File: config.mk
export PLATFORM = ihp-sg13g2
export DESIGN_NAME = rgmii_tx_framer_flat
export DESIGN_NICKNAME = d
export VERILOG_FILES = /design/src/rtl/rgmii_tx_framer_if.sv /design/src/rtl/rgmii_tx_framer.sv /design/src/flat_wrapper.sv
export SDC_FILE = /design/constraint.sdc
export NUM_CORES = 1
export LEC_CHECK = 0
export ABC_AREA = 1
export BUFFER_PORTS_ARGS = -buffer_cell sg13g2_buf_2
export CORE_AREA = 25 25 161 164
export CTS_CLUSTER_SIZE = 6
export DETAILED_ROUTE_END_ITERATION = 10
export DIE_AREA = 0 0 186 189
export PLACE_DENSITY_LB_ADDON = 0.2
export SLEW_MARGIN = 10
export SYNTH_ARGS = -nofsm -noshare
export SYNTH_HDL_FRONTEND = slang
export SYNTH_SLANG_ARGS = --single-unit
export TNS_END_PERCENT = 30
File: constraint.sdc
create_clock -name tx_clk -period 1.6 [get_ports tx_clk]
set_clock_uncertainty 0.05 [all_clocks]
set_input_delay 0.32 -clock tx_clk [delete_from_list [all_inputs] [get_ports tx_clk]]
set_output_delay 0.32 -clock tx_clk [all_outputs]
set_load 0.03 [all_outputs]
File: src/rtl/rgmii_tx_framer_if.sv
// rgmii_tx_framer_if: byte-stream handshake into the RGMII transmit framer
//   s_data  : payload byte
//   s_valid : s_data valid
//   s_last  : final byte of the frame
//   s_ready : byte accepted when s_valid & s_ready
`timescale 1ns/1ps
interface rgmii_tx_framer_if;
    logic [7:0] s_data;
    logic       s_valid;
    logic       s_last;
    logic       s_ready;
    modport master (output s_data, s_valid, s_last, input s_ready);
    modport slave (input s_data, s_valid, s_last, output s_ready);
endinterface

File: src/rtl/rgmii_tx_framer.sv
// rgmii_tx_framer: Ethernet framer feeding RGMII ODDR pairs (preamble, SFD, pad, CRC-32 FCS, IFG)
//   tx_clk     : byte clock
//   tx_rst_n   : synchronous active-low reset
//   s          : byte stream slave (s_data/s_valid/s_last/s_ready)
//   txd_rise   : low nibble of the output byte, txd_fall: high nibble
//   ctl_rise   : TX_EN, ctl_fall: TX_EN ^ TX_ER
//   busy       : framer was outside IDLE when the current output byte was decided
//   frame_done : pulse with the last byte of a completed frame
//   underrun   : pulse with the error symbol of an aborted frame
//   frame_cnt  : completed frames, saturating
`timescale 1ns/1ps
module rgmii_tx_framer #(
    parameter int PREAMBLE_LEN = 7,
    parameter int MIN_FRAME    = 60,
    parameter bit PAD_EN       = 1'b1,
    parameter bit FCS_EN       = 1'b1,
    parameter int IFG_BYTES    = 12
) (
    input  logic             tx_clk,
    input  logic             tx_rst_n,
    rgmii_tx_framer_if.slave s,
    output logic [3:0]       txd_rise,
    output logic [3:0]       txd_fall,
    output logic             ctl_rise,
    output logic             ctl_fall,
    output logic             busy,
    output logic             frame_done,
    output logic             underrun,
    output logic [15:0]      frame_cnt
);
    typedef enum logic [2:0] {IDLE, PRE, SFD, DATA, PAD, FCS, IFG, DRAIN} state_t;

    localparam logic [7:0] PRE_LAST = 8'(PREAMBLE_LEN - 1);
    localparam logic [7:0] IFG_LAST = 8'(IFG_BYTES - 1);
    localparam logic [8:0] MIN_LEN  = 9'(MIN_FRAME);

    state_t      state_q, state_d;
    logic [7:0]  cnt_q, cnt_d;
    logic [7:0]  byte_cnt_q, byte_cnt_d;
    logic [31:0] crc_q, crc_d;
    logic [8:0]  byte_cnt_inc;
    logic [7:0]  byte_d, txd_q;
    logic        en_d, er_d, done_d, underrun_d;
    logic        ctl_rise_q, ctl_fall_q, busy_q, frame_done_q, underrun_q;
    logic [15:0] frame_cnt_q;

    // Reflected CRC-32 update, one byte, LSB first.
    function automatic logic [31:0] crc_byte(input logic [31:0] c, input logic [7:0] d);
        logic [31:0] r;
        r = c ^ {24'd0, d};
        for (int i = 0; i < 8; i++) r = r[0] ? (r >> 1) ^ 32'hEDB88320 : r >> 1;
        return r;
    endfunction

    // 9 bits so the comparison against MIN_FRAME cannot wrap at 255.
    assign byte_cnt_inc = {1'b0, byte_cnt_q} + 9'd1;
    assign s.s_ready    = (state_q == DATA) || (state_q == DRAIN);

    always_comb begin
        state_d    = state_q;
        cnt_d      = cnt_q;
        byte_cnt_d = byte_cnt_q;
        crc_d      = crc_q;
        byte_d     = 8'h00;
        en_d       = 1'b0;
        er_d       = 1'b0;
        done_d     = 1'b0;
        underrun_d = 1'b0;
        case (state_q)
            IDLE: if (s.s_valid) state_d = PRE;
            PRE: begin
                byte_d = 8'h55;
                en_d   = 1'b1;
                cnt_d  = cnt_q + 8'd1;
                if (cnt_q == PRE_LAST) begin
                    state_d = SFD;
                    cnt_d   = '0;
                end
            end
            SFD: begin
                byte_d  = 8'hD5;
                en_d    = 1'b1;
                state_d = DATA;
            end
            DATA: begin
                en_d = 1'b1;
                if (s.s_valid) begin
                    byte_d     = s.s_data;
                    crc_d      = crc_byte(crc_q, s.s_data);
                    byte_cnt_d = byte_cnt_inc[8] ? 8'hFF : byte_cnt_inc[7:0];
                    if (s.s_last) begin
                        if (PAD_EN && byte_cnt_inc < MIN_LEN) state_d = PAD;
                        else if (FCS_EN) state_d = FCS;
                        else begin
                            state_d = IFG;
                            done_d  = 1'b1;
                        end
                    end
                end else begin
                    // Starved mid-frame: one error symbol, then swallow the rest of the frame.
                    er_d       = 1'b1;
                    underrun_d = 1'b1;
                    state_d    = DRAIN;
                end
            end
            PAD: begin
                en_d       = 1'b1;
                crc_d      = crc_byte(crc_q, 8'h00);
                byte_cnt_d = byte_cnt_inc[8] ? 8'hFF : byte_cnt_inc[7:0];
                if (byte_cnt_inc >= MIN_LEN) begin
                    state_d = FCS_EN ? FCS : IFG;
                    done_d  = !FCS_EN;
                end
            end
            FCS: begin
                en_d   = 1'b1;
                byte_d = ~crc_q[{cnt_q[1:0], 3'b000} +: 8];
                cnt_d  = cnt_q + 8'd1;
                if (cnt_q[1:0] == 2'd3) begin
                    state_d = IFG;
                    cnt_d   = '0;
                    done_d  = 1'b1;
                end
            end
            IFG: begin
                cnt_d = cnt_q + 8'd1;
                if (cnt_q == IFG_LAST) begin
                    // A pending frame skips IDLE so the gap is exactly IFG_BYTES.
                    state_d = s.s_valid ? PRE : IDLE;
                    cnt_d   = '0;
                end
            end
            DRAIN: if (s.s_valid && s.s_last) state_d = IFG;
            default: state_d = IDLE;
        endcase
        if (state_d == PRE && state_q != PRE) begin
            cnt_d      = '0;
            byte_cnt_d = '0;
            crc_d      = '1;
        end
    end

    always_ff @(posedge tx_clk) begin
        if (!tx_rst_n) begin
            state_q      <= IDLE;
            cnt_q        <= '0;
            byte_cnt_q   <= '0;
            crc_q        <= '1;
            txd_q        <= '0;
            ctl_rise_q   <= 1'b0;
            ctl_fall_q   <= 1'b0;
            busy_q       <= 1'b0;
            frame_done_q <= 1'b0;
            underrun_q   <= 1'b0;
            frame_cnt_q  <= '0;
        end else begin
            state_q      <= state_d;
            cnt_q        <= cnt_d;
            byte_cnt_q   <= byte_cnt_d;
            crc_q        <= crc_d;
            txd_q        <= byte_d;
            ctl_rise_q   <= en_d;
            ctl_fall_q   <= en_d ^ er_d;
            busy_q       <= state_q != IDLE;
            frame_done_q <= done_d;
            underrun_q   <= underrun_d;
            if (done_d && frame_cnt_q != 16'hFFFF) frame_cnt_q <= frame_cnt_q + 16'd1;
        end
    end

    assign txd_rise   = txd_q[3:0];
    assign txd_fall   = txd_q[7:4];
    assign ctl_rise   = ctl_rise_q;
    assign ctl_fall   = ctl_fall_q;
    assign busy       = busy_q;
    assign frame_done = frame_done_q;
    assign underrun   = underrun_q;
    assign frame_cnt  = frame_cnt_q;
endmodule

File: src/flat_wrapper.sv
// flat-port wrapper written by rule: the top's interface ports become plain ports
module rgmii_tx_framer_flat 
#(
    parameter int PREAMBLE_LEN = 7,
    parameter int MIN_FRAME    = 60,
    parameter bit PAD_EN       = 1'b1,
    parameter bit FCS_EN       = 1'b1,
    parameter int IFG_BYTES    = 12
)
  (tx_clk, tx_rst_n, txd_rise, txd_fall, ctl_rise, ctl_fall, busy, frame_done, underrun, frame_cnt, s_s_data, s_s_valid, s_s_last, s_s_ready);
  rgmii_tx_framer_if s_i ();
  input  logic tx_clk;
  input  logic tx_rst_n;
  output logic [3:0] txd_rise;
  output logic [3:0] txd_fall;
  output logic ctl_rise;
  output logic ctl_fall;
  output logic busy;
  output logic frame_done;
  output logic underrun;
  output logic [15:0] frame_cnt;
  input wire logic [$bits(s_i.s_data)-1:0] s_s_data;
  input wire logic [$bits(s_i.s_valid)-1:0] s_s_valid;
  input wire logic [$bits(s_i.s_last)-1:0] s_s_last;
  output wire logic [$bits(s_i.s_ready)-1:0] s_s_ready;
  assign s_i.s_data = s_s_data;
  assign s_i.s_valid = s_s_valid;
  assign s_i.s_last = s_s_last;
  assign s_s_ready = s_i.s_ready;
  rgmii_tx_framer #(.PREAMBLE_LEN(PREAMBLE_LEN), .MIN_FRAME(MIN_FRAME), .PAD_EN(PAD_EN), .FCS_EN(FCS_EN), .IFG_BYTES(IFG_BYTES)) u_core (.tx_clk(tx_clk), .tx_rst_n(tx_rst_n), .s(s_i), .txd_rise(txd_rise), .txd_fall(txd_fall), .ctl_rise(ctl_rise), .ctl_fall(ctl_fall), .busy(busy), .frame_done(frame_done), .underrun(underrun), .frame_cnt(frame_cnt));
endmodule
File: ihp-sg13g2_excerpts/config.mk
# From ihp-sg13g2/config.mk (excerpt)
# A value set with ?= is a default, which the design's own settings replace.
export DONT_USE_CELLS += \
sg13g2_lgcp_1 \
sg13g2_sighold \
sg13g2_slgcp_1 \
sg13g2_dfrbp_2
export IO_PLACER_V ?= Metal2
export IO_PLACER_H ?= Metal3
export CORE_MARGIN ?= 17.5
export PLACE_DENSITY ?= 0.65
export MIN_ROUTING_LAYER    ?= Metal2
export MAX_ROUTING_LAYER    ?= Metal5
File: ihp-sg13g2_excerpts/tech.lef
# From ihp-sg13g2/lef/sg13g2_tech.lef (excerpt)
LAYER Metal1
  TYPE ROUTING ;
  DIRECTION HORIZONTAL ;
  PITCH 0.42 ;
  WIDTH 0.16 ;
END Metal1
LAYER Metal2
  TYPE ROUTING ;
  DIRECTION VERTICAL ;
  PITCH 0.48 ;
  WIDTH 0.20 ;
END Metal2
LAYER Metal3
  TYPE ROUTING ;
  DIRECTION HORIZONTAL ;
  PITCH 0.42 ;
  WIDTH 0.20 ;
END Metal3
LAYER Metal4
  TYPE ROUTING ;
  DIRECTION VERTICAL ;
  PITCH 0.48 ;
  WIDTH 0.20 ;
END Metal4
LAYER Metal5
  TYPE ROUTING ;
  DIRECTION HORIZONTAL ;
  PITCH 0.42 ;
  WIDTH 0.20 ;
END Metal5
# From ihp-sg13g2/lef/sg13g2_stdcell.lef (excerpt)
SITE CoreSite
  CLASS CORE ;
  SIZE 0.48 BY 3.78 ;
END CoreSite
File: ihp-sg13g2_excerpts/setRC.tcl
# From ihp-sg13g2/setRC.tcl (excerpt)
# kohm/um and pF/um, for estimates until the routed wires are extracted.
set_layer_rc -layer Metal2 -resistance 2.53519E-03 -capacitance 1.69121E-04
set_layer_rc -layer Metal3 -resistance 1.54329E-03 -capacitance 1.82832E-04
set_layer_rc -layer Metal4 -resistance 6.31424E-04 -capacitance 1.66454E-04
set_layer_rc -layer Metal5 -resistance 6.84051E-04 -capacitance 8.57431E-05
set_wire_rc -signal -resistance 2.07259E-03 -capacitance 1.73072E-04
set_wire_rc -clock -resistance 2.48603E-03 -capacitance 1.44812E-04
File: ihp-sg13g2_excerpts/cells.lib
/* An excerpt, not the whole library; the values are those that the flow read. Cells: for some kinds
   of gate, the type with the most total area after synthesis (run 1). Some cells of the worst setup
   path after layout (run 1) are included. Delay tables are given for some arcs of that path, cut to
   the rows and columns near its slews and loads. Other cells, attributes and tables are omitted. */
/* ihp-sg13g2/lib/sg13g2_stdcell_typ_1p20V_25C.lib */
library (sg13g2_stdcell_typ_1p20V_25C) {
  delay_model : table_lookup;
  capacitive_load_unit (1,pf);
  leakage_power_unit : "1pW";
  time_unit : "1ns";
  voltage_unit : "1V";
  input_threshold_pct_fall : 50;
  input_threshold_pct_rise : 50;
  nom_temperature : 25;
  nom_voltage : 1.2;
  output_threshold_pct_fall : 50;
  output_threshold_pct_rise : 50;
  slew_lower_threshold_pct_fall : 20;
  slew_lower_threshold_pct_rise : 20;
  slew_upper_threshold_pct_fall : 80;
  slew_upper_threshold_pct_rise : 80;
  operating_conditions (sg13g2_stdcell_typ_1p20V_25C) {
    process : 1;
    temperature : 25;
    voltage : 1.2;
  }
  lu_table_template (TIMING_DELAY_7x7ds1) {
    variable_1 : input_net_transition;
    variable_2 : total_output_net_capacitance;
  }
  cell (sg13g2_a21oi_1) {
    area : 9.072;
    cell_leakage_power : 114.477;
    pin (Y) {
      direction : "output";
      function : "!((A1*A2)+B1)";
      max_capacitance : 0.3;
    }
    pin (A1) {
      direction : "input";
      capacitance : 0.00301392;
    }
    pin (A2) {
      direction : "input";
      capacitance : 0.00304949;
    }
    pin (B1) {
      direction : "input";
      capacitance : 0.00287829;
    }
  }
  cell (sg13g2_buf_4) {
    area : 14.5152;
    pin (X) {
      direction : "output";
      function : "A";
      max_capacitance : 1.2;
      timing () {
        related_pin : "A";
        timing_sense : positive_unate;
        timing_type : combinational;
        cell_fall (TIMING_DELAY_7x7ds1) {
          index_1 ("0.0186, 0.0966, 0.174");
          index_2 ("0.001, 0.0936");
          values ( \
            "0.0624446, 0.126646", \
            "0.0998451, 0.165055", \
            "0.124525, 0.191821" \
          );
        }
      }
    }
    pin (A) {
      direction : "input";
      capacitance : 0.00370215;
    }
  }
  cell (sg13g2_buf_8) {
    area : 23.5872;
    pin (X) {
      direction : "output";
      function : "A";
      max_capacitance : 2.4;
      timing () {
        related_pin : "A";
        timing_sense : positive_unate;
        timing_type : combinational;
        cell_rise (TIMING_DELAY_7x7ds1) {
          index_1 ("0.0186, 0.0966, 0.174");
          index_2 ("0.001, 0.1872, 0.312");
          values ( \
            "0.0558704, 0.128711, 0.172578", \
            "0.0936785, 0.167695, 0.211413", \
            "0.118276, 0.194256, 0.23788" \
          );
        }
      }
    }
    pin (A) {
      direction : "input";
      capacitance : 0.00856578;
    }
  }
  cell (sg13g2_dfrbpq_1) {
    area : 48.9888;
    cell_leakage_power : 510.516;
    pin (Q) {
      direction : "output";
      function : "IQ";
      max_capacitance : 0.3;
    }
    pin (CLK) {
      direction : "input";
      capacitance : 0.00276968;
    }
    pin (D) {
      direction : "input";
      capacitance : 0.00141962;
    }
    pin (RESET_B) {
      direction : "input";
      capacitance : 0.00508666;
    }
    ff (IQ,IQN) {
      clear : "RESET_B'";
      clocked_on : "CLK";
      next_state : "D";
    }
  }
  cell (sg13g2_dfrbpq_2) {
    area : 50.8032;
    pin (Q) {
      direction : "output";
      function : "IQ";
      max_capacitance : 0.6;
      timing () {
        related_pin : "CLK";
        timing_sense : non_unate;
        timing_type : rising_edge;
        cell_rise (TIMING_DELAY_7x7ds1) {
          index_1 ("0.0186, 0.0966");
          index_2 ("0.001, 0.0468, 0.078");
          values ( \
            "0.167479, 0.239245, 0.282804", \
            "0.205028, 0.276785, 0.320311" \
          );
        }
      }
    }
    pin (CLK) {
      direction : "input";
      capacitance : 0.00277906;
    }
    pin (D) {
      direction : "input";
      capacitance : 0.00142328;
    }
    pin (RESET_B) {
      direction : "input";
      capacitance : 0.00513072;
    }
    ff (IQ,IQN) {
      clear : "RESET_B'";
      clocked_on : "CLK";
      next_state : "D";
    }
  }
  cell (sg13g2_nand2_1) {
    area : 7.2576;
    cell_leakage_power : 81.2456;
    pin (Y) {
      direction : "output";
      function : "!(A*B)";
      max_capacitance : 0.3;
    }
    pin (A) {
      direction : "input";
      capacitance : 0.00288593;
    }
    pin (B) {
      direction : "input";
      capacitance : 0.00297812;
    }
  }
  cell (sg13g2_nand2_2) {
    area : 10.8864;
    pin (Y) {
      direction : "output";
      function : "!(A*B)";
      max_capacitance : 0.6;
      timing () {
        related_pin : "A";
        timing_sense : negative_unate;
        timing_type : combinational;
        cell_rise (TIMING_DELAY_7x7ds1) {
          index_1 ("0.0186, 0.0966");
          index_2 ("0.001, 0.0468");
          values ( \
            "0.0204448, 0.0866931", \
            "0.0389719, 0.129352" \
          );
        }
      }
    }
    pin (A) {
      direction : "input";
      capacitance : 0.00559162;
    }
    pin (B) {
      direction : "input";
      capacitance : 0.00571313;
    }
  }
  cell (sg13g2_nand3_1) {
    area : 9.072;
    pin (Y) {
      direction : "output";
      function : "!(A*B*C)";
      max_capacitance : 0.3;
      timing () {
        related_pin : "A";
        timing_sense : negative_unate;
        timing_type : combinational;
        cell_fall (TIMING_DELAY_7x7ds1) {
          index_1 ("0.0186, 0.0966, 0.174, 0.3294");
          index_2 ("0.001, 0.0234, 0.039");
          values ( \
            "0.0439296, 0.180243, 0.273306", \
            "0.0694206, 0.217081, 0.310674", \
            "0.0856332, 0.252329, 0.347774", \
            "0.108146, 0.311207, 0.416124" \
          );
        }
      }
    }
    pin (A) {
      direction : "input";
      capacitance : 0.00287977;
    }
    pin (B) {
      direction : "input";
      capacitance : 0.00300949;
    }
    pin (C) {
      direction : "input";
      capacitance : 0.00297917;
    }
  }
  cell (sg13g2_nand4_1) {
    area : 10.8864;
    pin (Y) {
      direction : "output";
      function : "!(A*B*C*D)";
      max_capacitance : 0.3;
      timing () {
        related_pin : "A";
        timing_sense : negative_unate;
        timing_type : combinational;
        cell_fall (TIMING_DELAY_7x7ds1) {
          index_1 ("0.0186, 0.0966, 0.174, 0.3294");
          index_2 ("0.001, 0.0234, 0.039");
          values ( \
            "0.0571422, 0.23621, 0.358715", \
            "0.0832838, 0.269501, 0.392465", \
            "0.101703, 0.302745, 0.426483", \
            "0.128065, 0.362824, 0.492718" \
          );
        }
      }
    }
    pin (A) {
      direction : "input";
      capacitance : 0.00287103;
    }
    pin (B) {
      direction : "input";
      capacitance : 0.00301034;
    }
    pin (C) {
      direction : "input";
      capacitance : 0.00302907;
    }
    pin (D) {
      direction : "input";
      capacitance : 0.00299934;
    }
  }
  cell (sg13g2_nor3_2) {
    area : 16.3296;
    pin (Y) {
      direction : "output";
      function : "!(A+B+C)";
      max_capacitance : 0.6;
      timing () {
        related_pin : "B";
        timing_sense : negative_unate;
        timing_type : combinational;
        cell_rise (TIMING_DELAY_7x7ds1) {
          index_1 ("0.0186, 0.0966, 0.174, 0.3294");
          index_2 ("0.001, 0.0468");
          values ( \
            "0.0646975, 0.269395", \
            "0.0892436, 0.298488", \
            "0.103805, 0.324675", \
            "0.121817, 0.374676" \
          );
        }
      }
    }
    pin (A) {
      direction : "input";
      capacitance : 0.00575969;
    }
    pin (B) {
      direction : "input";
      capacitance : 0.0057518;
    }
    pin (C) {
      direction : "input";
      capacitance : 0.00557185;
    }
  }
  cell (sg13g2_o21ai_1) {
    area : 9.072;
    cell_leakage_power : 126.64;
    pin (Y) {
      direction : "output";
      function : "!((A1+A2)*B1)";
      max_capacitance : 0.3;
    }
    pin (A1) {
      direction : "input";
      capacitance : 0.00337155;
    }
    pin (A2) {
      direction : "input";
      capacitance : 0.0033406;
    }
    pin (B1) {
      direction : "input";
      capacitance : 0.00320963;
    }
  }
  cell (sg13g2_xnor2_1) {
    area : 14.5152;
    cell_leakage_power : 194.767;
    pin (Y) {
      direction : "output";
      function : "!(A^B)";
      max_capacitance : 0.3;
    }
    pin (A) {
      direction : "input";
      capacitance : 0.00562179;
    }
    pin (B) {
      direction : "input";
      capacitance : 0.00508831;
    }
  }
}
======== Yosys cells after proc, flatten, opt, wreduce, memory -nomap -nowiden ========
Cells that the tools add are included.
storage, ports and cells
  output and inout bits ................... 30
  input bits .............................. 12
  flip-flop bits (word level) ............. 80
cells by class
  mux-type cells .......................... 43
  $add $sub $neg .......................... 3
  bitwise gates (word level) .............. 20
  shift-type cells ........................ 1
  reduce and logical (&&, ||, !) cells .... 11
  $lt $le $gt $ge ......................... 2
  eq/ne operators ......................... 14
operator list
  cell                                                         count
  two-way mux 32 bit                                           17
  inverter 13 -> 14 bit                                        16
  case mux 32 bit (2 select lines)                             1
  two-way mux 8 bit                                            6
  case mux 8 bit (4 select lines)                              1
  variable part select 32 x 6 -> 8 bit                         1
  bitwise XOR 32 x 8 -> 32 bit                                 1
  two-way mux 3 bit                                            8
  case mux 3 bit (8 select lines)                              1
  case mux 8 bit (3 select lines)                              1
  adder 16 x 1 -> 16 bit (second input constant)               1
  inequality test 16 bit (second input constant)               1
  case mux 8 bit (2 select lines)                              1
  == test 3 bit (second input constant)                        4
  adder 8 x 1 -> 9 bit (second input constant)                 1
  >= comparator 9 x 6 -> 1 bit (second input constant)         1
  less-than comparator 9 x 6 -> 1 bit (second input constant)  1
  adder 8 x 1 -> 8 bit (second input constant)                 1
  == test 8 x 3 -> 1 bit (second input constant)               1
  == test 8 x 4 -> 1 bit (second input constant)               1
  inverter 8 bit                                               1
  two-way mux 1 bit                                            7
  == test 3 x 1 -> 1 bit (second input constant)               2
  == test 3 x 2 -> 1 bit (second input constant)               2
  13 further kinds                                             16

======== Depth between registers and ports, before layout ========
Gate-level depths: netlist (run 1).
  depth after elaboration ................. 19
  depth in mapped cells ................... 13

======== Least setup slack after synthesis (run 1) ========
OpenSTA, ideal clock, no wires.
  kind .................................... register to register
  start point ............................. register u_core.frame_cnt_q[1] (netlist: u_core.frame_cnt[1])
  end point ............................... register u_core.frame_cnt_q[10] (netlist: u_core.frame_cnt[10])
  slack ................................... -0.120 ns
  setup time .............................. 0.126 ns
  cell stages (with the launch flop) ...... 13
  data arrival time ....................... 1.544 ns
  cell sequence ........................... dfrbpq_1 > nand2_1 > nor3_2 > nand4_1 > nor3_2 > nand4_1 > nor3_2 > nand3_1 > buf_4 > nand2_1 > buf_4 > nand2_1 > a21oi_1
between the ends
  word-level cells in the longest chain between the ends .. 2
ends and longest elaborated chain
  item                                                                            line                    RTL
  start: declaration                                                              rgmii_tx_framer.sv:45   logic [15:0] frame_cnt_q;
  start signal: assignment                                                        rgmii_tx_framer.sv:167  if (done_d && frame_cnt_q != 16'hFFFF) frame_cnt_q <= frame_cnt_q + 16'd1;
  parallel branches: the longest is 2 deep, another holds adder 16 x 1 -> 16 bit  n/a
Several ways; the timed one is not identified.
A chain may end at the register's enable or synchronous reset.

======== Worst setup path after layout (run 1) ========
  start point ............................. register u_core.frame_cnt_q[1] (netlist: u_core.frame_cnt[1])
  end point ............................... register u_core.frame_cnt_q[14] (netlist: u_core.frame_cnt[14])
Same word-level chain as after synthesis.

======== Use of the excerpt's cells after synthesis (run 1) ========
cells by type
  cell                           count  total area (sq um)
  dfrbpq_1                       80     3919.1
  xnor2_1                        94     1364.4
  a21oi_1                        86     780.2
  nand2_1                        88     638.7
  o21ai_1                        60     544.3
  nand3_1                        37     335.7
  nor3_2                         3      49.0
  nand4_1                        3      32.7
  buf_4                          2      29.0
  types not in the excerpt (20)  261    2304.0
  all cells                      714    9997.1

======== Cell delays on the worst setup path of the routed design (run 1) ========
Loads are pin plus wire capacitance. Wire resistance can move a delay away from a plain table lookup.
start of the path
  kind .................................... register to register
  clock arrival at the launching flip-flop .. 0.3312 ns
arcs
  cell      pins      edges         wire delay to the input (ns)  input transition (ns)  fanout  load (pF)  cell delay (ns)
  dfrbpq_2  CLK to Q  rise to rise  0.0000                        0.0327                 4       0.0212     0.2057
  nand2_2   A to Y    rise to fall  0.0002                        0.0550                 2       0.0115     0.0628
  nor3_2    A to Y    fall to rise  0.0001                        0.0502                 2       0.0078     0.1106
  nand4_1   A to Y    rise to fall  0.0001                        0.0841                 2       0.0119     0.1694
  nor3_2    C to Y    fall to rise  0.0002                        0.1648                 2       0.0082     0.1179
  nand4_1   A to Y    rise to fall  0.0001                        0.1056                 2       0.0094     0.1563
  nor3_2    B to Y    fall to rise  0.0001                        0.1440                 2       0.0100     0.1409
  nand3_1   A to Y    rise to fall  0.0001                        0.1071                 1       0.0056     0.1022
  buf_4     A to X    fall to fall  0.0001                        0.0811                 4       0.0216     0.1067
  nand2_2   A to Y    fall to rise  0.0005                        0.0322                 6       0.0387     0.0814
  buf_8     A to X    rise to rise  0.0004                        0.0978                 3       0.0191     0.1012
  nand3_1   A to Y    rise to fall  0.0000                        0.0264                 1       0.0056     0.0748
  nand2_1   A to Y    fall to rise  0.0001                        0.0814                 1       0.0035     0.0488
end of the path
  data arrival time ....................... 1.8117 ns
  required time ........................... 1.7678 ns
  slack ................................... -0.0439 ns

==> impl_metrics.yaml, run 1 <==
status:
  status: "finished, violations left"
  violations: "max-fanout violations, negative setup slack"
final_layout:
  drive_above_1_share_pct: 12.6
  nNetsFinal: 948
  fill_cells: 958
  antenna_cells: 0
  syn2layout_area_growth_pct: 22.2
  final_common_cell: "buf_1"
  final_cell_mix: "buf_1 (112), xnor2_1 (94), nand2_1 (80), tiehi (80), a21oi_1 (78)"
drt:
  wire_per_inst_um: 24.1
  highest_layer: "Metal5"
  drt_iter0_markers: 435
  avgViaCountPerCell: 5.93
  metal4WireLength_um: 1910
  wl_metal2_um: 11900
  wl_um: 22800
  ant_nets: 0
  drt_first_pass_iters: 5
  via_count: 5631
  drcViolationCount: 0
  metal3_wirelength_um: 8950
worst_setup_path:
  crit_fanout: 6
  critPathLaunchType: "flip-flop"
  end_kind: "flip-flop"
  crit_type: "flip-flop to flip-flop"
  cp_data_arrival_time_ns: 1.81
  crit_required_ns: 1.77
place:
  numPortBuffers: 41
  place.gp.congestion: 0.516
  place_ws_ns: -0.0793
  hpwl_um: 17700
sta:
  hold_viol: 0
  setup_viol: 14
  drv_fanout: 1
  setup_ws_ns: -0.0439
  slew_viol_final: 0
  fin_crit_sh_pct: 103
  timing.slew.headroom_pct: 83.4
  worst_pin_slew_ns: 0.417
  rsz0062_at_grt: "true"
  hold_ws_ns: 0.103
  finalCriticalPeriod_ns: 1.64
  clock.fmax_mhz: 608
clock_tree:
  cts_root_buf: "buf_4"
  cts.sinks: 80
  clock_path_buffers: 2
  cts_tree: "built"
  cts_hold_buf: 0
  htree_levels: 4
  cts_buffers: 17
  clk_latency_ns: 0.34
  clk_pin_slew_ns: 0.03
floorplan:
  die_area_mm2: 0.0352
  die_w_um: 186
  initial_core_util_pct: 54.3
  pin_count: 42
  die_y_um: 189
  std_cell_rows: 36
  core_mm2: 0.0184
  tapcell.inserted: 0
grt:
  grt_pass1_vias: 5371
  globalRouteTotalUtil_pct: 8.77
  grt_start_max_net_pins: 17
  antenna_found_initial: 0
  grt_pass1_wl_um: 35200
  overflow: 0
synth:
  synth_cells: 714
  synth_area_mm2: 0.0100
  ys_types: 29
  ys_warn_count: 1
  seq_area_frac_synth_pct: 39.2
  ys_ff_latch: 80
  syn_area_per_cell_um2: 14.0
pwr:
  pwr-share-seq_pct: 58.8
  p_int_uw: 3610
  power.net_switching_uw: 816
  clockPowerShare_pct: 32.1
  power.density_mw_per_mm2: 362
  switching_share_pct: 18.4
  ir_worst_vdd_uv: 8550
  combPwrFrac_pct: 9.1
  power.leakage_uw: 0.448
min_path:
  hp-class: "primary input to flip-flop"
run:
  cap_violations: 0
[synthesized netlist by cell type, drive strengths merged]
library cell	count	area (µm²)
a21o	5	63.5
nand3	37	336
nor4	2	21.8
nor2b	6	54.4
nand3b	9	114
nand2	88	639
buf	42	374
nor2	49	356
a22oi	7	75.9
inv	67	365
nand4	3	32.7
a21oi	86	780
or4	1	14.5
mux2	1	18.1
o21ai	60	544
and2	6	54.4
tiehi	1	7.26
xnor2	94	1360
nand2b	15	136
and4	1	14.5
nor3	16	167
a221oi	18	261
dfrbpq	80	3920
or2	1	9.07
xor2	19	276
[state kept, by name (all words and copies together), names as in the netlist]
name / flops
u_core.busy: 1
u_core.byte_cnt_q: 8
u_core.cnt_q: 8
u_core.crc_q: 32
u_core.ctl_fall: 1
u_core.ctl_rise: 1
u_core.frame_cnt: 16
u_core.frame_done: 1
u_core.state_q: 3
u_core.txd_q: 8
u_core.underrun: 1
[layout make-up]
cell class	count	area [µm²]	share of cell area, %
clock buffer	32	501	4.10
inverter	67	370	3.03
multi-input combinational	524	5430	44.4
sequential	80	3930	32.2
tie	80	581	4.75
timing repair buffer	166	1410	11.5
[power by group through the flow]
stage	logic [µW]	registers [µW]	clock network [µW]
CTS	382	2600	1450
global placement	376	2630	0
floorplan	250	2630	0
finish	401	2610	1420
detailed placement	380	2630	0
global route	440	2600	1540
[per-stage QoR]
step | cells | area [µm²] | setup TNS, ns | util [%] | power, µW
finish | 949 | 12200 | -0.360 | 66.3 | 4430
global route | 949 | 12200 | -2.40 | 66.3 | 4580
CTS | 932 | 11900 | -0.00423 | 64.8 | 4440
detailed placement | 888 | 11300 | -0.537 | 61.4 | 3010
global placement | 888 | 11300 | -0.0463 | 61.4 | 3010
floorplan | 793 | 10600 | -0.0389 | - | 2880
[cell families after synthesis]
group | count (synthesis) | synth area share, %
AOI/OAI and AO/OA | 176 | 17.3
xor gates and xnor gates | 113 | 16.4
buffers and inverters | 109 | 7.39
DFF | 80 | 39.2
muxes | 1 | 0.181
other | 1 | 0.0726
and+or+nand+nor | 234 | 19.5
[metal layers]
| layer | vias up | GRT usage (%) |
|---|---|---|
| Metal4 | 10 | 0.629 |
| Metal5 | - | 0 |
| Metal1 | 2799 | - |
| Metal3 | 281 | 12.7 |
| Metal2 | 2541 | 22.7 |
[what timing repair did]
| item | in CTS | in global routing |
|---|---|---|
| setup endpoints to repair | 11 | 47 |
| setup buffers | 12 | 18 |
| resized for setup | 4 | 38 |
| pin swaps | 5 | 21 |
[worst max-delay path, cell delays in order, from the launching register on]
cell and delay [ns]:
dfrbpq_2 0.21, nand2_2 0.06, nor3_2 0.11, nand4_1 0.17, nor3_2 0.12, nand4_1 0.16
nor3_2 0.14, nand3_1 0.10, buf_4 0.11, nand2_2 0.08, buf_8 0.10, nand3_1 0.07
nand2_1 0.05
[worst paths after layout]
kind              cells past startpoint  slack (ns)              endpoint           startpoint
hold / removal                        2        0.10       u_core.underrun            s_s_valid
hold reg to reg                       1        0.25       u_core.cnt_q[7]      u_core.cnt_q[7]
setup / recovery                     12       -0.04  u_core.frame_cnt[14]  u_core.frame_cnt[1]
setup reg to reg                     12       -0.04  u_core.frame_cnt[14]  u_core.frame_cnt[1]
No activity file was read; power rests on OpenSTA's default activity.
==> inputs of run 2 (changes only) <==
- CELL_PAD_IN_SITES_DETAIL_PLACEMENT: unset -> 1
- CELL_PAD_IN_SITES_GLOBAL_PLACEMENT: unset -> 2
- CORE_AREA: 25 25 161 164 -> 25 25 193 196
- DIE_AREA: 0 0 186 189 -> 0 0 218 221
==> impl_metrics.yaml, run 2 (same netlist as run 1, synthesis figures left out) <==
status:
  status: "finished, violations left"
  violations: "max-fanout violations, negative setup slack"
floorplan:
  pin_count: 42
  die_y_um: 221
  die_w_um: 218
  tapcell.inserted: 0
  initial_core_util_pct: 35.9
  die_area_mm2: 0.0482
  core_mm2: 0.0279
  std_cell_rows: 44
final_layout:
  final_common_cell: "buf_1"
  fin_cells: 960
  antenna_cells: 0
  largest_reg_flops: 32
  regMostFlops: "u_core.crc_q"
  syn2layout_area_growth_pct: 27.5
  utilization_pct: 45.7
  drive_above_1_share_pct: 14.4
  nNetsFinal: 959
  final_cell_mix: "buf_1 (114), xnor2_1 (94), tiehi (80)"
worst_setup_path:
  cp_data_arrival_time_ns: 1.80
  end_kind: "flip-flop"
  crit_type: "flip-flop to flip-flop"
  critPathLaunchType: "flip-flop"
  crit_required_ns: 1.73
  crit_fanout: 5
drt:
  wl_metal2_um: 15300
  drt_iter0_markers: 276
  wire_per_inst_um: 28.2
  wl_um: 27100
  drt_first_pass_iters: 4
  drcViolationCount: 0
  avgViaCountPerCell: 5.69
  metal3_wirelength_um: 11200
  via_count: 5466
  metal4WireLength_um: 594
  ant_nets: 0
clock_tree:
  cts_root_buf: "buf_8"
  cts_hold_buf: 0
  clk_pin_slew_ns: 0.03
  clk_latency_ns: 0.31
  cts.sinks: 80
  cts_buffers: 17
  htree_levels: 4
  cts_tree: "built"
  clock_path_buffers: 2
pwr:
  power.leakage_uw: 0.917
  switching_share_pct: 18.5
  power.density_mw_per_mm2: 420
  ir_worst_vdd_uv: 12100
  clockPowerShare_pct: 43.5
  combPwrFrac_pct: 7.8
  power_uw: 5350
  p_int_uw: 4370
  pwr-share-seq_pct: 48.7
  power.net_switching_uw: 989
min_path:
  hp-class: "primary input to flip-flop"
place:
  place.gp.congestion: 0.502
  numPortBuffers: 41
  post-place-cells: 911
  hpwl_um: 21400
grt:
  grt_pass1_vias: 5799
  overflow: 0
  grt_start_max_net_pins: 17
  antenna_found_initial: 0
  globalRouteTotalUtil_pct: 7.59
  grt_pass1_wl_um: 41200
sta:
  hold_ws_ns: 0.143
  setup_viol: 15
  slew_viol_final: 0
  fin_tns_setup_ns: -0.579
  hold_viol: 0
  setup_ws_ns: -0.0650
  timing.slew.headroom_pct: 85.9
  finalCriticalPeriod_ns: 1.67
  rsz0062_at_grt: "true"
  worst_pin_slew_ns: 0.353
  fin_crit_sh_pct: 104
  drv_fanout: 1
  clock.fmax_mhz: 601
run:
  cap_violations: 0
==> run 2: cell count changes in the layout (fill, tap and decap cells not counted), moves of 2 or more <==
cell and change:
buf_16 +16, buf_8 -12, buf_2 +7, nand2_1 -7, nand2_2 +7, buf_1 +2, buf_4 -2, nor2_1 -2
nor2_2 +2
==> run 2: layout make-up <==
cell class              instances  area (µm²)
clock buffers                  32         858
inverters                      67         368
flip-flops and latches         80        3930
repair buffers                177        1540
fillers                      2045       15100
tie cells                      80         581
multi-input cells             524        5470
==> run 2: path summary, 6_finish.rpt <==
check                            from                    to  slack, ns  cells after the start
setup reg to reg  u_core.frame_cnt[1]  u_core.frame_cnt[14]      -0.07                     12
hold / removal              s_s_valid       u_core.underrun       0.14                      2
setup / recovery  u_core.frame_cnt[1]  u_core.frame_cnt[14]      -0.07                     12
hold reg to reg       u_core.cnt_q[7]       u_core.cnt_q[7]       0.24                      1
==> run 2: timing repair <==
| action | CTS | global route |
|---|---|---|
| setup endpoints to repair | 24 | 58 |
| pin swaps | 13 | 17 |
| gates cloned | 0 | 0 |
| gates resized for setup | 25 | 23 |
| setup buffers | 18 | 3 |
==> run 2: power by group through the flow <==
| stage | clock [µW] | sequential, µW | combinational [µW] |
|---|---|---|---|
| 2_1_floorplan | 0 | 2630 | 250 |
| 3_3_place_gp | 0 | 2630 | 399 |
| 3_5_place_dp | 0 | 2630 | 406 |
| 4_1_cts | 2380 | 2610 | 410 |
| 5_1_grt | 2470 | 2610 | 462 |
| 6_report | 2330 | 2610 | 419 |
==> run 2: worst max-delay path, stage by stage, from the launching register on <==
cell	delay (ns)
dfrbpq_2	0.19
nand2_2	0.06
nor3_2	0.11
nand4_1	0.17
nor3_2	0.13
nand4_1	0.19
nor3_2	0.15
nand3_1	0.11
buf_4	0.11
nand2_2	0.06
buf_8	0.09
nand3_1	0.07
nand2_1	0.06
==> run 2: per-stage QoR <==
step	worst slack [ns]	area (µm²)
global route	-0.184	12700
finish	-0.0650	12700
CTS	-0.0501	12700
global placement	-0.0532	11600
floorplan	-0.0389	10600
detailed placement	-0.103	11600
==> run 2: per-layer routing <==
layer	GRT usage, %	part of all wire [%]	vias to the layer above
Metal4	0.111	2.2	0
Metal2	19.8	57	2557
Metal3	11.4	41	82
Metal1	-	-	2827
Metal5	0	0	-
==> inputs of run 3 (changes only) <==
- SKIP_LAST_GASP: unset -> 1
==> impl_metrics.yaml, run 3 (same netlist as run 1, synthesis figures left out) <==
floorplan:
  initial_core_util_pct: 35.9
  die_y_um: 221
  pin_count: 42
  tapcell.inserted: 0
  die_w_um: 218
  std_cell_rows: 44
  core_mm2: 0.0279
  die_area_mm2: 0.0482
worst_setup_path:
  crit_fanout: 5
  timing.rr.start: "u_core.frame_cnt[1]"
  crit_start: "u_core.frame_cnt[1]"
  crit_type: "flip-flop to flip-flop"
  cp-endpoint: "u_core.frame_cnt[14]"
  end_kind: "flip-flop"
  cp_data_arrival_time_ns: 1.81
  timing.reg2reg.worst_path_depth: 12
  crit_required_ns: 1.73
  critPathLaunchType: "flip-flop"
  rrSetupSlack_ns: -0.07
  rr_endpoint: "u_core.frame_cnt[14]"
place:
  numPortBuffers: 41
  place.gp.congestion: 0.502
  hpwl_um: 21400
sta:
  finalCriticalPeriod_ns: 1.67
  setup_ws_ns: -0.0734
  fin_tns_setup_ns: -0.718
  worst_pin_slew_ns: 0.366
  slew_viol_final: 0
  timing.slew.headroom_pct: 85.4
  hold_viol: 0
  drv_fanout: 1
  setup_viol: 16
  rsz0062_at_grt: "true"
  fin_crit_sh_pct: 105
  clock.fmax_mhz: 598
pwr:
  power.density_mw_per_mm2: 421
  power_uw: 5360
  ir_worst_vdd_uv: 12100
  power.leakage_uw: 0.917
final_layout:
  antenna_cells: 0
  regMostFlops: "u_core.crc_q"
  drive_above_1_share_pct: 13.5
  final_common_cell: "buf_1"
  syn2layout_area_growth_pct: 27.4
  multi_input_area_mm2: 0.00546
  nNetsFinal: 960
  fill_cells: 2044
  final_cell_mix: "buf_1 (120), xnor2_1 (94), tiehi (80)"
  seq_area_mm2: 0.00393
  largest_reg_flops: 32
run:
  cap_violations: 0
min_path:
  worstHoldStart: "s_s_valid"
  hp-class: "primary input to flip-flop"
drt:
  ant_nets: 0
  via_count: 5475
  drt_first_pass_iters: 4
  metal4WireLength_um: 706
  wl_um: 27000
  wire_per_inst_um: 28.1
  drcViolationCount: 0
  wl_metal2_um: 15200
  avgViaCountPerCell: 5.70
  metal3_wirelength_um: 11100
  drt_iter0_markers: 300
clock_tree:
  cts_root_buf: "buf_8"
  cts_buffers: 17
  clk_latency_ns: 0.31
  clock_path_buffers: 2
  clk_pin_slew_ns: 0.03
  cts_hold_buf: 0
  cts.sinks: 80
  htree_levels: 4
  cts_tree: "built"
grt:
  grt_pass1_wl_um: 41200
  grt_start_max_net_pins: 17
  grt_pass1_vias: 5796
  globalRouteTotalUtil_pct: 7.60
  overflow: 0
  antenna_found_initial: 0
status:
  status: "finished, violations left"
  violations: "max-fanout violations, negative setup slack"
## run 3: cell types whose count changed in the layout (fill, tap and decap cells not counted), sizes merged
| cell | change |
|---|---|
| buf | +1 |
## run 3: worst min path at each step
stage	end	slack, ns	cells after the start
after floorplan	u_core.cnt_q[7]	0.21	1
after CTS	u_core.underrun	0.12	2
after global routing	u_core.underrun	0.12	2
after detailed placement	u_core.cnt_q[7]	0.24	1
after global placement	u_core.cnt_q[7]	0.23	1
final	u_core.underrun	0.14	2
## run 3: per-stage QoR
| step | setup WS, ns | area, µm² | hold WS (ns) | util [%] | instances |
|---|---|---|---|---|---|
| final | -0.0734 | 12700 | 0.143 | 45.7 | 961 |
| after global routing | -0.184 | 12700 | 0.117 | 45.7 | 961 |
| after CTS | -0.0501 | 12700 | 0.122 | 45.4 | 960 |
| after detailed placement | -0.103 | 11600 | 0.243 | 41.5 | 911 |
| after global placement | -0.0532 | 11600 | 0.225 | 41.5 | 911 |
| after floorplan | -0.0389 | 10600 | 0.212 | - | 793 |
## run 3: report_power, final
| group | total, µW | internal, µW | switching [µW] |
|---|---|---|---|
| logic | 420 | 159 | 261 |
| registers | 2610 | 2600 | 4.87 |
| clock network | 2330 | 1600 | 724 |
| total | 5360 | 4370 | 989 |
## run 3: critical path: stages, from the launching register on
cell      delay [ns]
dfrbpq_2        0.19
nand2_2         0.06
nor3_2          0.11
nand4_1         0.17
nor3_2          0.13
nand4_1         0.20
nor3_2          0.15
nand3_1         0.11
buf_4           0.11
nand2_2         0.06
buf_8           0.09
nand3_1         0.07
nand2_1         0.06
## run 3: per-layer routing
| layer | track usage, % | part of all wire, % | vias up |
|---|---|---|---|
| Metal5 | 0 | 0.011 | - |
| Metal2 | 19.9 | 56 | 2548 |
| Metal4 | 0.111 | 2.6 | 3 |
| Metal1 | - | - | 2829 |
| Metal3 | 11.4 | 41 | 95 |
## run 3: what timing repair did
item / 4_1_cts / 5_1_grt
endpoints found under the setup margin: 24 / 58
gates resized for setup: 21 / 18
pin swaps: 11 / 16
setup buffers: 18 / 4
## run 3: area by class of cell
type                    instances  area share, %
tie cells                      80           4.56
repair buffers                178           12.1
inverters                      67           2.89
multi-input cells             524           42.9
clock buffers                  32           6.74
flip-flops and latches         80           30.8
